### config.mk
export PLATFORM = asap7
export DESIGN_NAME = ibex_pext_mult_seq
export DESIGN_NICKNAME = d
export VERILOG_FILES = /design/src/rtl/ibex_pext_mult_seq.sv
export SDC_FILE = /design/constraint.sdc
export NUM_CORES = 1
export LEC_CHECK = 0
export BUFFER_PORTS_ARGS = -buffer_cell BUFx4_ASAP7_75t_R
export CAP_MARGIN = 20
export CORE_MARGIN = 1.5
export CORE_UTILIZATION = 50
export CORNER = BC
export CTS_CLUSTER_SIZE = 28
export DETAILED_ROUTE_END_ITERATION = 10
export PLACE_DENSITY = 0.72
export SKIP_LAST_GASP = 1
export SLEW_MARGIN = 20
export SYNTH_ARGS = -nofsm -noshare
export SYNTH_HDL_FRONTEND = slang
export SYNTH_SLANG_ARGS = --single-unit
### constraint.sdc
# times in ps, capacitances in fF
create_clock -name clk_i -period 590 [get_ports clk_i]
set_clock_uncertainty 10 [all_clocks]
set_input_delay 59 -clock clk_i [delete_from_list [all_inputs] [get_ports clk_i]]
set_output_delay 59 -clock clk_i [all_outputs]
set_load 0.5 [all_outputs]
### src/rtl/ibex_pext_mult_seq.sv
// rtl/ibex_pext_mult_seq.sv - sequencer sharing a 32x16 P-ext multiplier array across one/two-pass ops
// Latches an operation, drives the array for one or two passes and returns a 64-bit result.
module ibex_pext_mult_seq #(
  parameter int unsigned MulLatency = 0
) (
  input  logic        clk_i,
  input  logic        rst_ni,
  input  logic        valid_i,
  output logic        ready_o,
  input  logic [1:0]  op_i,
  input  logic [31:0] op_a_i,
  input  logic [31:0] op_b_i,
  input  logic [31:0] acc_i,
  input  logic        signed_a_i,
  input  logic        signed_b_i,
  input  logic        flush_i,
  output logic        mul_valid_o,
  output logic [31:0] mul_a_o,
  output logic        mul_a_signed_o,
  output logic [15:0] mul_b_o,
  output logic        mul_b_signed_o,
  input  logic [47:0] mul_result_i,
  output logic        valid_o,
  input  logic        ready_i,
  output logic [63:0] result_o,
  output logic        busy_o
);

  typedef enum logic [1:0] {S_IDLE, S_PASS0, S_PASS1, S_DONE} state_e;

  localparam logic [1:0] OP_SINGLE   = 2'b00;
  localparam logic [1:0] OP_FULL     = 2'b01;
  localparam logic [1:0] OP_HIGH_RND = 2'b10;
  localparam logic [1:0] OP_MAC      = 2'b11;
  localparam logic [1:0] LP_LAT      = 2'(MulLatency);

  state_e      r_state, w_state_nxt;
  logic [1:0]  r_cnt, w_cnt_nxt;
  logic [63:0] r_accum, w_accum_nxt;
  logic [31:0] r_a, r_b, r_acc;
  logic [1:0]  r_op;
  logic        r_sa, r_sb;

  logic        w_two_pass, w_in_pass, w_last, w_accept, w_any_signed, w_prod_signed;
  logic [63:0] w_prod_ext, w_acc_ext, w_sum, w_hi;
  logic [31:0] w_rnd_hi;

  assign w_two_pass   = (r_op == OP_FULL) || (r_op == OP_HIGH_RND);
  assign w_in_pass    = (r_state == S_PASS0) || (r_state == S_PASS1);
  assign w_last       = w_in_pass && (r_cnt == LP_LAT);
  assign w_accept     = valid_i && ready_o;
  assign w_any_signed = r_sa | r_sb;

  assign ready_o  = (r_state == S_IDLE);
  assign busy_o   = (r_state != S_IDLE);
  assign valid_o  = (r_state == S_DONE);
  assign result_o = r_accum;

  // Low half of a two-pass multiplier is always unsigned; its sign lives in the high half.
  assign mul_valid_o    = w_in_pass && (r_cnt == 2'd0);
  assign mul_a_o        = r_a;
  assign mul_a_signed_o = w_in_pass & r_sa;
  assign mul_b_o        = (r_state == S_PASS1) ? r_b[31:16] : r_b[15:0];
  assign mul_b_signed_o = ((r_state == S_PASS1) || ((r_state == S_PASS0) && !w_two_pass)) & r_sb;

  assign w_prod_signed = mul_a_signed_o | mul_b_signed_o;
  assign w_prod_ext    = w_prod_signed ? {{16{mul_result_i[47]}}, mul_result_i}
                                       : {16'd0, mul_result_i};
  assign w_acc_ext     = w_any_signed ? {{32{r_acc[31]}}, r_acc} : {32'd0, r_acc};
  assign w_sum         = r_accum + (w_prod_ext << 16);
  // Adding 2^31 then taking bits [63:32] equals the upper word plus the carry out of bit 31.
  assign w_rnd_hi      = w_sum[63:32] + {31'd0, w_sum[31]};
  assign w_hi          = {{32{w_rnd_hi[31] & w_any_signed}}, w_rnd_hi};

  always_comb begin
    w_state_nxt = r_state;
    w_cnt_nxt   = r_cnt;
    w_accum_nxt = r_accum;
    if (flush_i && (r_state != S_IDLE)) begin
      w_state_nxt = S_IDLE;
      w_cnt_nxt   = 2'd0;
      w_accum_nxt = 64'd0;
    end else begin
      case (r_state)
        S_IDLE: begin
          if (valid_i) begin
            w_state_nxt = S_PASS0;
            w_cnt_nxt   = 2'd0;
          end
        end
        S_PASS0: begin
          if (w_last) begin
            w_cnt_nxt = 2'd0;
            if (w_two_pass) begin
              w_state_nxt = S_PASS1;
              w_accum_nxt = w_prod_ext;
            end else begin
              w_state_nxt = S_DONE;
              w_accum_nxt = (r_op == OP_MAC) ? (w_prod_ext + w_acc_ext) : w_prod_ext;
            end
          end else begin
            w_cnt_nxt = r_cnt + 2'd1;
          end
        end
        S_PASS1: begin
          if (w_last) begin
            w_cnt_nxt   = 2'd0;
            w_state_nxt = S_DONE;
            w_accum_nxt = (r_op == OP_HIGH_RND) ? w_hi : w_sum;
          end else begin
            w_cnt_nxt = r_cnt + 2'd1;
          end
        end
        S_DONE: begin
          if (ready_i) begin
            w_state_nxt = S_IDLE;
          end
        end
        default: w_state_nxt = S_IDLE;
      endcase
    end
  end

  always_ff @(posedge clk_i or negedge rst_ni) begin
    if (!rst_ni) begin
      r_state <= S_IDLE;
      r_cnt   <= 2'd0;
      r_accum <= 64'd0;
      r_a     <= 32'd0;
      r_b     <= 32'd0;
      r_acc   <= 32'd0;
      r_op    <= OP_SINGLE;
      r_sa    <= 1'b0;
      r_sb    <= 1'b0;
    end else begin
      r_state <= w_state_nxt;
      r_cnt   <= w_cnt_nxt;
      r_accum <= w_accum_nxt;
      if (w_accept) begin
        r_a   <= op_a_i;
        r_b   <= op_b_i;
        r_acc <= acc_i;
        r_op  <= op_i;
        r_sa  <= signed_a_i;
        r_sb  <= signed_b_i;
      end
    end
  end

endmodule

==> results of run 1 <==
==> where the power goes <==
part / switching [W] / internal, W / total [W]
Combinational: 0.00171 / 0.00181 / 0.00352
Clock: 0.000225 / 0.000282 / 0.000507
Sequential: 0.000219 / 0.000696 / 0.000915
Total: 0.00215 / 0.00279 / 0.00494
==> stage by stage <==
stage	total power, W	hold slack, ps	setup WS (ps)	std cells
6_report	0.00494	4.73	88.0	2679
5_1_grt	0.00507	2.42	81.7	2679
3_5_place_dp	0.00437	28.9	86.4	2549
4_1_cts	0.00490	2.89	91.3	2677
2_1_floorplan	0.00371	27.4	138	2209
3_3_place_gp	0.00435	28.7	91.6	2549
==> synth_stat cells (29+ instances only) <==
cell type and count:
AO22x1 39, OA211x2 48, XOR2x2 31, NOR2x1 139
XNOR2x2 167, AND3x1 106, BUFx2 91, INVx1 200
AO21x1 221, DFFASRHQNx1 168, OR2x2 32, OA21x2 97
NAND2x1 109, OR3x1 44, AND2x2 169, AOI21x1 45
AO32x1 29, AND4x1 29
==> layout make-up <==
type	instances	area, sq um	share of cell area
timing repair buffer	378	35.9	0.118
sequential	168	63.7	0.209
inverter	201	8.81	0.0290
tie	168	7.35	0.0242
tap	166	4.84	0.0159
multi-input combinational	1566	175	0.576
clock buffer	17	5.31	0.0175
clock inverter	15	3.05	0.0100
==> what timing repair did <==
item                                   CTS  global route
setup buffers                            0             0
hold buffers                            96             1
endpoints found under the hold margin   96            20
==> layer usage <==
layer / GRT usage / vias up / wire length (um)
M4: 0.0562 / 283 / 1260
M5: 0.0448 / 8 / 357
M6: 0.000946 / 2 / 12
M7: 0.000431 / - / 2
M3: 0.264 / 1967 / 3510
M2: 0.319 / 11900 / 2560
M1: - / 7902 / -
==> cell families after synthesis <==
family / share of synthesized area
adders and majority gates: 0.0157
other: 0.000171
buffers and inverters: 0.0674
and+or+nand+nor: 0.249
AOI/OAI and AO/OA: 0.289
xor gates and xnor gates: 0.130
DFF: 0.249
==> state kept, by name, indices dropped and copies added, names as in the netlist <==
signal,count
mul_a_o,32
r_acc,32
r_b,32
r_cnt,2
r_op,2
r_sa,1
r_sb,1
r_state,2
result_o,64
==> worst max path at each step <==
stage / cells past startpoint / from / slack [ps] / endpoint
final: 16 / result_o[16]$_DFFE_PN0P_ / 88 / result_o[61]$_DFFE_PN0P_
after global routing: 16 / result_o[16]$_DFFE_PN0P_ / 82 / result_o[61]$_DFFE_PN0P_
after CTS: 16 / result_o[16]$_DFFE_PN0P_ / 91 / result_o[61]$_DFFE_PN0P_
after detailed placement: 21 / mul_result_i[0] / 86 / result_o[54]$_DFFE_PN0P_
after global placement: 21 / mul_result_i[0] / 92 / result_o[54]$_DFFE_PN0P_
after floorplan: 17 / result_o[16]$_DFFE_PN0P_ / 138 / result_o[54]$_DFFE_PN0P_
==> worst max-delay path, cell delays in order, from the launching register on <==
cell         delay (ps)
DFFASRHQNx1          49
INVx1                13
AND2x2               19
FAx1                 21
INVx1                12
MAJx2                23
MAJx2                24
AO21x2               25
AO21x1               33
AO21x2               31
NAND2x1              11
AND5x1               46
AND3x1               28
AND4x1               29
AND3x1               30
OA31x2               39
AO221x2              25
==> results.py, run 1 <==
metrics = {
    "routing": {
        "drc_errors": 0,
        "vias": 22000,
        "wl_um": 7700,
        "drtIter0Drc": 476,
        "antenna_left": 0,
        "routedWlPerCell_um": 2.87,
        "avgViaCountPerCell": 8.22,
        "dr.pass1.iters": 5,
    },
    "die": {
        "die-width_um": 25.6,
        "io_pins": 271,
        "initial_core_util": 0.506,
        "floorplan.rows": 83,
        "die_h_um": 25.6,
        "dieArea_sq_um": 656,
        "core_area_sq_um": 506,
    },
    "layout": {
        "fill_cells": 2658,
        "final_cell_area_sq_um": 304,
        "n_antenna_cell": 0,
        "nets": 2656,
        "final_cell_mix": "BUFx4 (270), AO21x1 (221), INVx1 (200), AND2x2 (169)",
        "postLayoutCoreUtil": 0.601,
        "final_common_cell": "BUFx4",
        "area_delta_synth_final_pct": 18.8,
        "drive_gt1_frac": 0.419,
    },
    "clocking": {
        "h-tree-depth": 4,
        "cts_buffers": 17,
        "clock_latency_ps": 68,
        "root_buffer": "BUFx8",
        "cts.sinks": 168,
        "cts_buffer_depth": 2,
        "cts_resized": 0,
        "cts_tree": "built",
        "cts.clk_slew.worst_paths_ps": 13,
    },
    "placed_design": {
        "port_buffers": 270,
        "dp_hpwl_um": 6190,
        "gp_congestion": 0.656,
        "placed_area_sq_um": 288,
    },
    "global_routing": {
        "grt_max_degree": 124,
        "track_usage": 0.139,
        "gr-total-overflow": 0,
        "grt_pass1_vias": 19500,
        "grt_pass1_wl_um": 11300,
    },
    "min_path": {
        "hold_end": "r_acc[31]$_DFFE_PN0P_",
        "hold_class": "input port to flip-flop",
        "min-delay-start": "acc_i[31]",
        "holdPathStages": 2,
    },
    "power_and_ir_drop": {
        "power-per-cell-area_nw_per_um2": 16300,
        "p_leak_nw": 184,
        "peakVddDrop_v": 0.00420,
    },
    "timing": {
        "finalSetupTns_ps": 0,
        "setup_viol": 0,
        "max_freq_ghz": 1.99,
        "grt_setup_unrepaired": "false",
        "fin_crit_ps": 502,
        "worst_slew_pin_slew_ps": 285,
        "relSlewSlack": 0.108,
        "finalHoldViolations": 0,
        "timing.final.crit_share": 0.851,
        "finalMaxSlewViolations": 0,
    },
    "flow_run": {
        "max-cap-violations": 0,
    },
    "synthesis": {
        "synthArstFlopShare": 1.00,
        "ys_seq_area_frac": 0.249,
        "synth.area.top_cells": "DFFASRHQNx1 (25%), XNOR2x2 (10%), AO21x1 (7.6%)",
        "syn_inst": 2042,
        "synth_cell_type_count": 58,
        "synth.avg_cell_area_sq_um": 0.125,
        "yosys.area.top_type": "DFFASRHQNx1",
        "ys_ff_latch": 168,
        "synth_top_area_frac": 0.249,
        "syn_area_sq_um": 256,
        "synth_ff_type": "DFFASRHQNx1",
        "yosys_warnings": 1,
    },
    "setup_path": {
        "cp_max_fo": 15,
        "rr_startpoint": "result_o[16]$_DFFE_PN0P_",
        "r2r-end": "result_o[61]$_DFFE_PN0P_",
        "critPathRequiredTime_ps": 625,
        "arrival_ps": 537,
        "reg2reg_slack_ps": 88,
        "path_class": "flip-flop to flip-flop",
        "ff2ff_path_depth": 16,
        "start_kind": "flip-flop",
        "cp-end-kind": "flip-flop",
    },
    "run_status": {
        "status": "finished, final reports clean",
    },
}
Power figures use the tool's default switching activity.
==> run 2: changes to the inputs <==
- CORE_ASPECT_RATIO: not set -> 0.6
- CTS_BUF_LIST: not set -> BUFx4_ASAP7_75t_R BUFx8_ASAP7_75t_R
==> results.py, run 2 (synthesized netlist as in run 1, its figures left out) <==
metrics = {
    "setup_path": {
        "slowest_delay_ps": 50,
        "ff2ff_path_depth": 16,
        "path_class": "flip-flop to flip-flop",
        "reg2reg_slack_ps": 92,
        "crit_family": "simple AND/OR/NAND/NOR gates",
        "arrival_ps": 526,
        "path_cells": "INVx1 -> AND2x2 -> FAx1 -> INVx1 -> MAJx2 -> MAJx2 -> AO21x2 -> AO21x1 -> AO21x2 -> NAND2x1 -> AND5x1 -> AND3x1 -> AND4x1 -> AND3x1 -> OA31x2 -> AO221x2",
        "cp-end-kind": "flip-flop",
        "cp_max_fo": 15,
        "cp.depth": 16,
        "critPathRequiredTime_ps": 618,
        "start_kind": "flip-flop",
        "slowest_stage": "DFFASRHQNx1",
        "crit_buf_inv": 2,
    },
    "placed_design": {
        "gp_congestion": 0.667,
        "dp_hpwl_um": 6440,
        "place_inst": 2542,
        "port_buffers": 270,
        "placed_area_sq_um": 288,
    },
    "routing": {
        "antenna_left": 0,
        "avgViaCountPerCell": 8.63,
        "drc_errors": 0,
        "routedWlPerCell_um": 3.08,
        "wl_um": 7920,
        "drtIter0Drc": 642,
        "dr.pass1.iters": 4,
        "vias": 22200,
    },
    "timing": {
        "worst_slew_pin_slew_ps": 273,
        "timing.hold.ws_ps": 3.31,
        "relSlewSlack": 0.146,
        "fin_crit_ps": 498,
        "finalHoldViolations": 0,
        "finalSetupTns_ps": 0,
        "timing.final.crit_share": 0.844,
        "setup_viol": 0,
        "finalMaxSlewViolations": 0,
        "max_freq_ghz": 2.01,
        "grt_setup_unrepaired": "false",
    },
    "global_routing": {
        "grt_max_degree": 117,
        "grt_pass1_vias": 19000,
        "track_usage": 0.139,
        "grt_pass1_wl_um": 11400,
        "gr-total-overflow": 0,
    },
    "layout": {
        "area_delta_synth_final_pct": 15.3,
        "final_common_cell": "BUFx4",
        "n_antenna_cell": 0,
        "final-instance-count-excl-fill": 2574,
        "drive_gt1_frac": 0.395,
        "final_cell_area_sq_um": 295,
        "postLayoutCoreUtil": 0.585,
        "final_cell_mix": "BUFx4 (270), AO21x1 (221), INVx1 (200), AND2x2 (169)",
        "largest_reg_flops": 64,
        "nets": 2556,
    },
    "die": {
        "dieArea_sq_um": 661,
        "io_pins": 271,
        "die_h_um": 20.5,
        "die-width_um": 32.2,
        "floorplan.rows": 64,
        "core_area_sq_um": 504,
        "initial_core_util": 0.508,
    },
    "clocking": {
        "cts.sinks": 168,
        "cts.clk_slew.worst_paths_ps": 16,
        "ctsHoldBuffers": 0,
        "cts_buffers": 17,
        "h-tree-depth": 4,
        "cts_resized": 0,
        "cts_buffer_depth": 2,
        "root_buffer": "BUFx8",
        "clock_latency_ps": 54,
        "cts_tree": "built",
        "cts_setup_buffers": 0,
    },
    "power_and_ir_drop": {
        "power-per-cell-area_nw_per_um2": 16400,
        "p_leak_nw": 177,
        "peakVddDrop_v": 0.00419,
    },
    "run_status": {
        "status": "finished, final reports clean",
    },
    "flow_run": {
        "max-cap-violations": 0,
    },
    "min_path": {
        "hold_class": "input port to asynchronous set/reset pin",
    },
}
[run 2: area by class of cell]
class	count	area [sq um]
tie cells	168	7.35
repair buffers	278	28.4
multi-input cells	1566	175
clock buffers	17	2.97
inverters	201	8.81
flip-flops and latches	168	63.7
fillers	2721	209
clock inverters	15	3.89
well taps	161	4.69
[run 2: worst paths after layout]
path,from,end
max reg2reg,result_o[16]$_DFFE_PN0P_,result_o[53]$_DFFE_PN0P_
max in group asynchronous,rst_ni,r_acc[16]$_DFFE_PN0P_
max,result_o[16]$_DFFE_PN0P_,result_o[53]$_DFFE_PN0P_
min reg2reg,result_o[0]$_DFFE_PN0P_,result_o[0]$_DFFE_PN0P_
min,rst_ni,result_o[51]$_DFFE_PN0P_
min in group clk_i,op_b_i[12],r_b[12]$_DFFE_PN0P_
[run 2: stage by stage]
step,setup slack [ps],power (W)
2_1_floorplan,138,0.00371
3_3_place_gp,84.4,0.00437
3_5_place_dp,78.5,0.00439
4_1_cts,102,0.00477
5_1_grt,84.3,0.00494
6_report,91.9,0.00483
[run 2: routing by layer]
| layer | track usage | routed length, um |
|---|---|---|
| M7 | 0.000590 | 3 |
| M6 | 0 | 38 |
| M5 | 0.0433 | 389 |
| M4 | 0.0871 | 1570 |
| M3 | 0.226 | 3180 |
| M2 | 0.334 | 2750 |
[run 2: power by group]
| part | switching, W | internal, W | total, W |
|---|---|---|---|
| Clock | 0.000214 | 0.000159 | 0.000372 |
| Sequential | 0.000233 | 0.000694 | 0.000927 |
| Combinational | 0.00172 | 0.00181 | 0.00353 |
==> run 3: changes to the inputs <==
- clock period: 590 -> 460 ps (I/O delays scaled with it)
==> results.py, run 3 (synthesized netlist as in run 1, its figures left out) <==
metrics = {
    "clocking": {
        "cts_buffers": 17,
        "cts.sinks": 168,
        "cts_tree": "built",
        "clock_latency_ps": 54,
        "cts_buffer_depth": 2,
        "h-tree-depth": 4,
        "cts.clk_slew.worst_paths_ps": 17,
        "root_buffer": "BUFx8",
    },
    "layout": {
        "final_cell_mix": "BUFx4 (270), AO21x1 (221), INVx1 (200), AND2x2 (169)",
        "largest_reg_flops": 64,
        "nets": 2737,
        "area_delta_synth_final_pct": 20.9,
        "postLayoutCoreUtil": 0.614,
        "final_common_cell": "BUFx4",
        "seq_area_sq_um": 63.7,
        "n_antenna_cell": 0,
        "fill_cells": 2681,
        "multiInputGateArea_sq_um": 175,
        "drive_gt1_frac": 0.437,
    },
    "timing": {
        "timing.final.crit_share": 0.982,
        "timing.hold.ws_ps": 6.29,
        "max_freq_ghz": 2.21,
        "relSlewSlack": 0.233,
        "fin_ws_ps": 8.40,
        "setup_viol": 0,
        "fin_crit_ps": 452,
        "worst_slew_pin_slew_ps": 245,
        "finalHoldViolations": 0,
        "finalMaxSlewViolations": 0,
    },
    "routing": {
        "routedWlPerCell_um": 2.99,
        "avgViaCountPerCell": 8.41,
        "drc_errors": 0,
        "wl_um": 8230,
        "vias": 23200,
        "dr.pass1.iters": 4,
        "drtIter0Drc": 836,
        "antenna_left": 0,
    },
    "power_and_ir_drop": {
        "power-per-cell-area_nw_per_um2": 20700,
        "peakVddDrop_v": 0.00653,
        "totalPowerFinal_w": 0.00640,
        "p_leak_nw": 188,
    },
    "setup_path": {
        "arrival_ps": 478,
        "critPathRequiredTime_ps": 487,
        "cp_max_fo": 8,
        "reg2reg_slack_ps": 8,
        "start_kind": "flip-flop",
        "cp-end-kind": "flip-flop",
        "path_class": "flip-flop to flip-flop",
        "ff2ff_path_depth": 19,
    },
    "run_status": {
        "status": "finished, final reports clean",
    },
    "global_routing": {
        "gr-total-overflow": 0,
        "track_usage": 0.144,
        "grt_pass1_wl_um": 11800,
        "grt_max_degree": 88,
        "grt_pass1_vias": 19800,
    },
    "die": {
        "dieArea_sq_um": 661,
        "floorplan.rows": 64,
        "die-width_um": 32.2,
        "initial_core_util": 0.508,
        "io_pins": 271,
        "die_h_um": 20.5,
        "core_area_sq_um": 504,
    },
    "placed_design": {
        "gp_congestion": 0.678,
        "pre_cts_ws_ps": -10.5,
        "dp_hpwl_um": 6700,
        "port_buffers": 270,
    },
    "min_path": {
        "holdPathStages": 3,
        "hold_class": "input port to flip-flop",
    },
    "flow_run": {
        "max-cap-violations": 0,
    },
}
-- run 3: worst paths after layout --
path                                          startpoint                  endpoint
worst max-delay path                r_acc[0]$_DFFE_PN0P_  result_o[57]$_DFFE_PN0P_
worst min register to register  result_o[17]$_DFFE_PN0P_  result_o[17]$_DFFE_PN0P_
worst max register to register      r_acc[0]$_DFFE_PN0P_  result_o[57]$_DFFE_PN0P_
min in group asynchronous                         rst_ni  result_o[56]$_DFFE_PN0P_
max in group asynchronous                         rst_ni     r_acc[31]$_DFFE_PN0P_
worst min-delay path                             valid_i      r_cnt[1]$_DFFE_PN0P_
-- run 3: final cells by class --
cell class,count,area share
inverter,201,0.0285
clock buffer,17,0.00961
tie,168,0.0238
tap,161,0.0152
clock inverter,15,0.0123
multi-input combinational,1567,0.566
timing repair buffer,458,0.138
sequential,168,0.206
-- run 3: where the power goes --
part / internal, W / switching [W] / leakage (nW)
sequential: 0.000890 / 0.000274 / 18.8
combinational: 0.00247 / 0.00230 / 164
clock: 0.000202 / 0.000267 / 4.23
total: 0.00356 / 0.00284 / 188
-- run 3: what timing repair did --
action / in CTS / in global routing
hold endpoints to repair: 102 / 0
setup buffers: 0 / 2
endpoints found under the setup margin: 0 / 15
resized for setup: 0 / 1
hold buffers: 101 / 0
-- run 3: metrics by stage --
| step | TNS [ps] | std cells | cell area [sq um] |
|---|---|---|---|
| finish | 0 | 2755 | 309 |
| global route | -0.314 | 2755 | 309 |
| CTS | 0 | 2752 | 309 |
| detailed placement | -141 | 2619 | 295 |
| global placement | -118 | 2619 | 295 |
| floorplan | 0 | 2209 | 263 |
-- run 3: routing by layer --
| layer | wire length, um | vias up | GRT usage | share of wire |
|---|---|---|---|---|
| M3 | 3320 | 2366 | 0.238 | 0.40 |
| M6 | 23 | 0 | 0.000560 | 0.0028 |
| M4 | 1750 | 312 | 0.0902 | 0.21 |
| M7 | 0 | - | 0 | 0 |
| M2 | 2810 | 12400 | 0.351 | 0.34 |
| M5 | 321 | 28 | 0.0339 | 0.039 |
| M1 | - | 8067 | - | - |
-- run 3: critical path, stage by stage, from the launching register on --
cell and delay [ps]:
DFFASRHQNx1 48, NOR2x1 15, FAx1 24, MAJx2 24, AOI21x1 9, OA21x2 20
AO21x1 18, AO22x1 24, AO32x1 28, OA31x2 24, OA211x2 26, OA21x2 18
AO21x1 18, OAI21x1 8, FAx1 17, NOR2x1 10, AO21x1 15, AND2x2 19
OA31x2 33, AO221x2 22
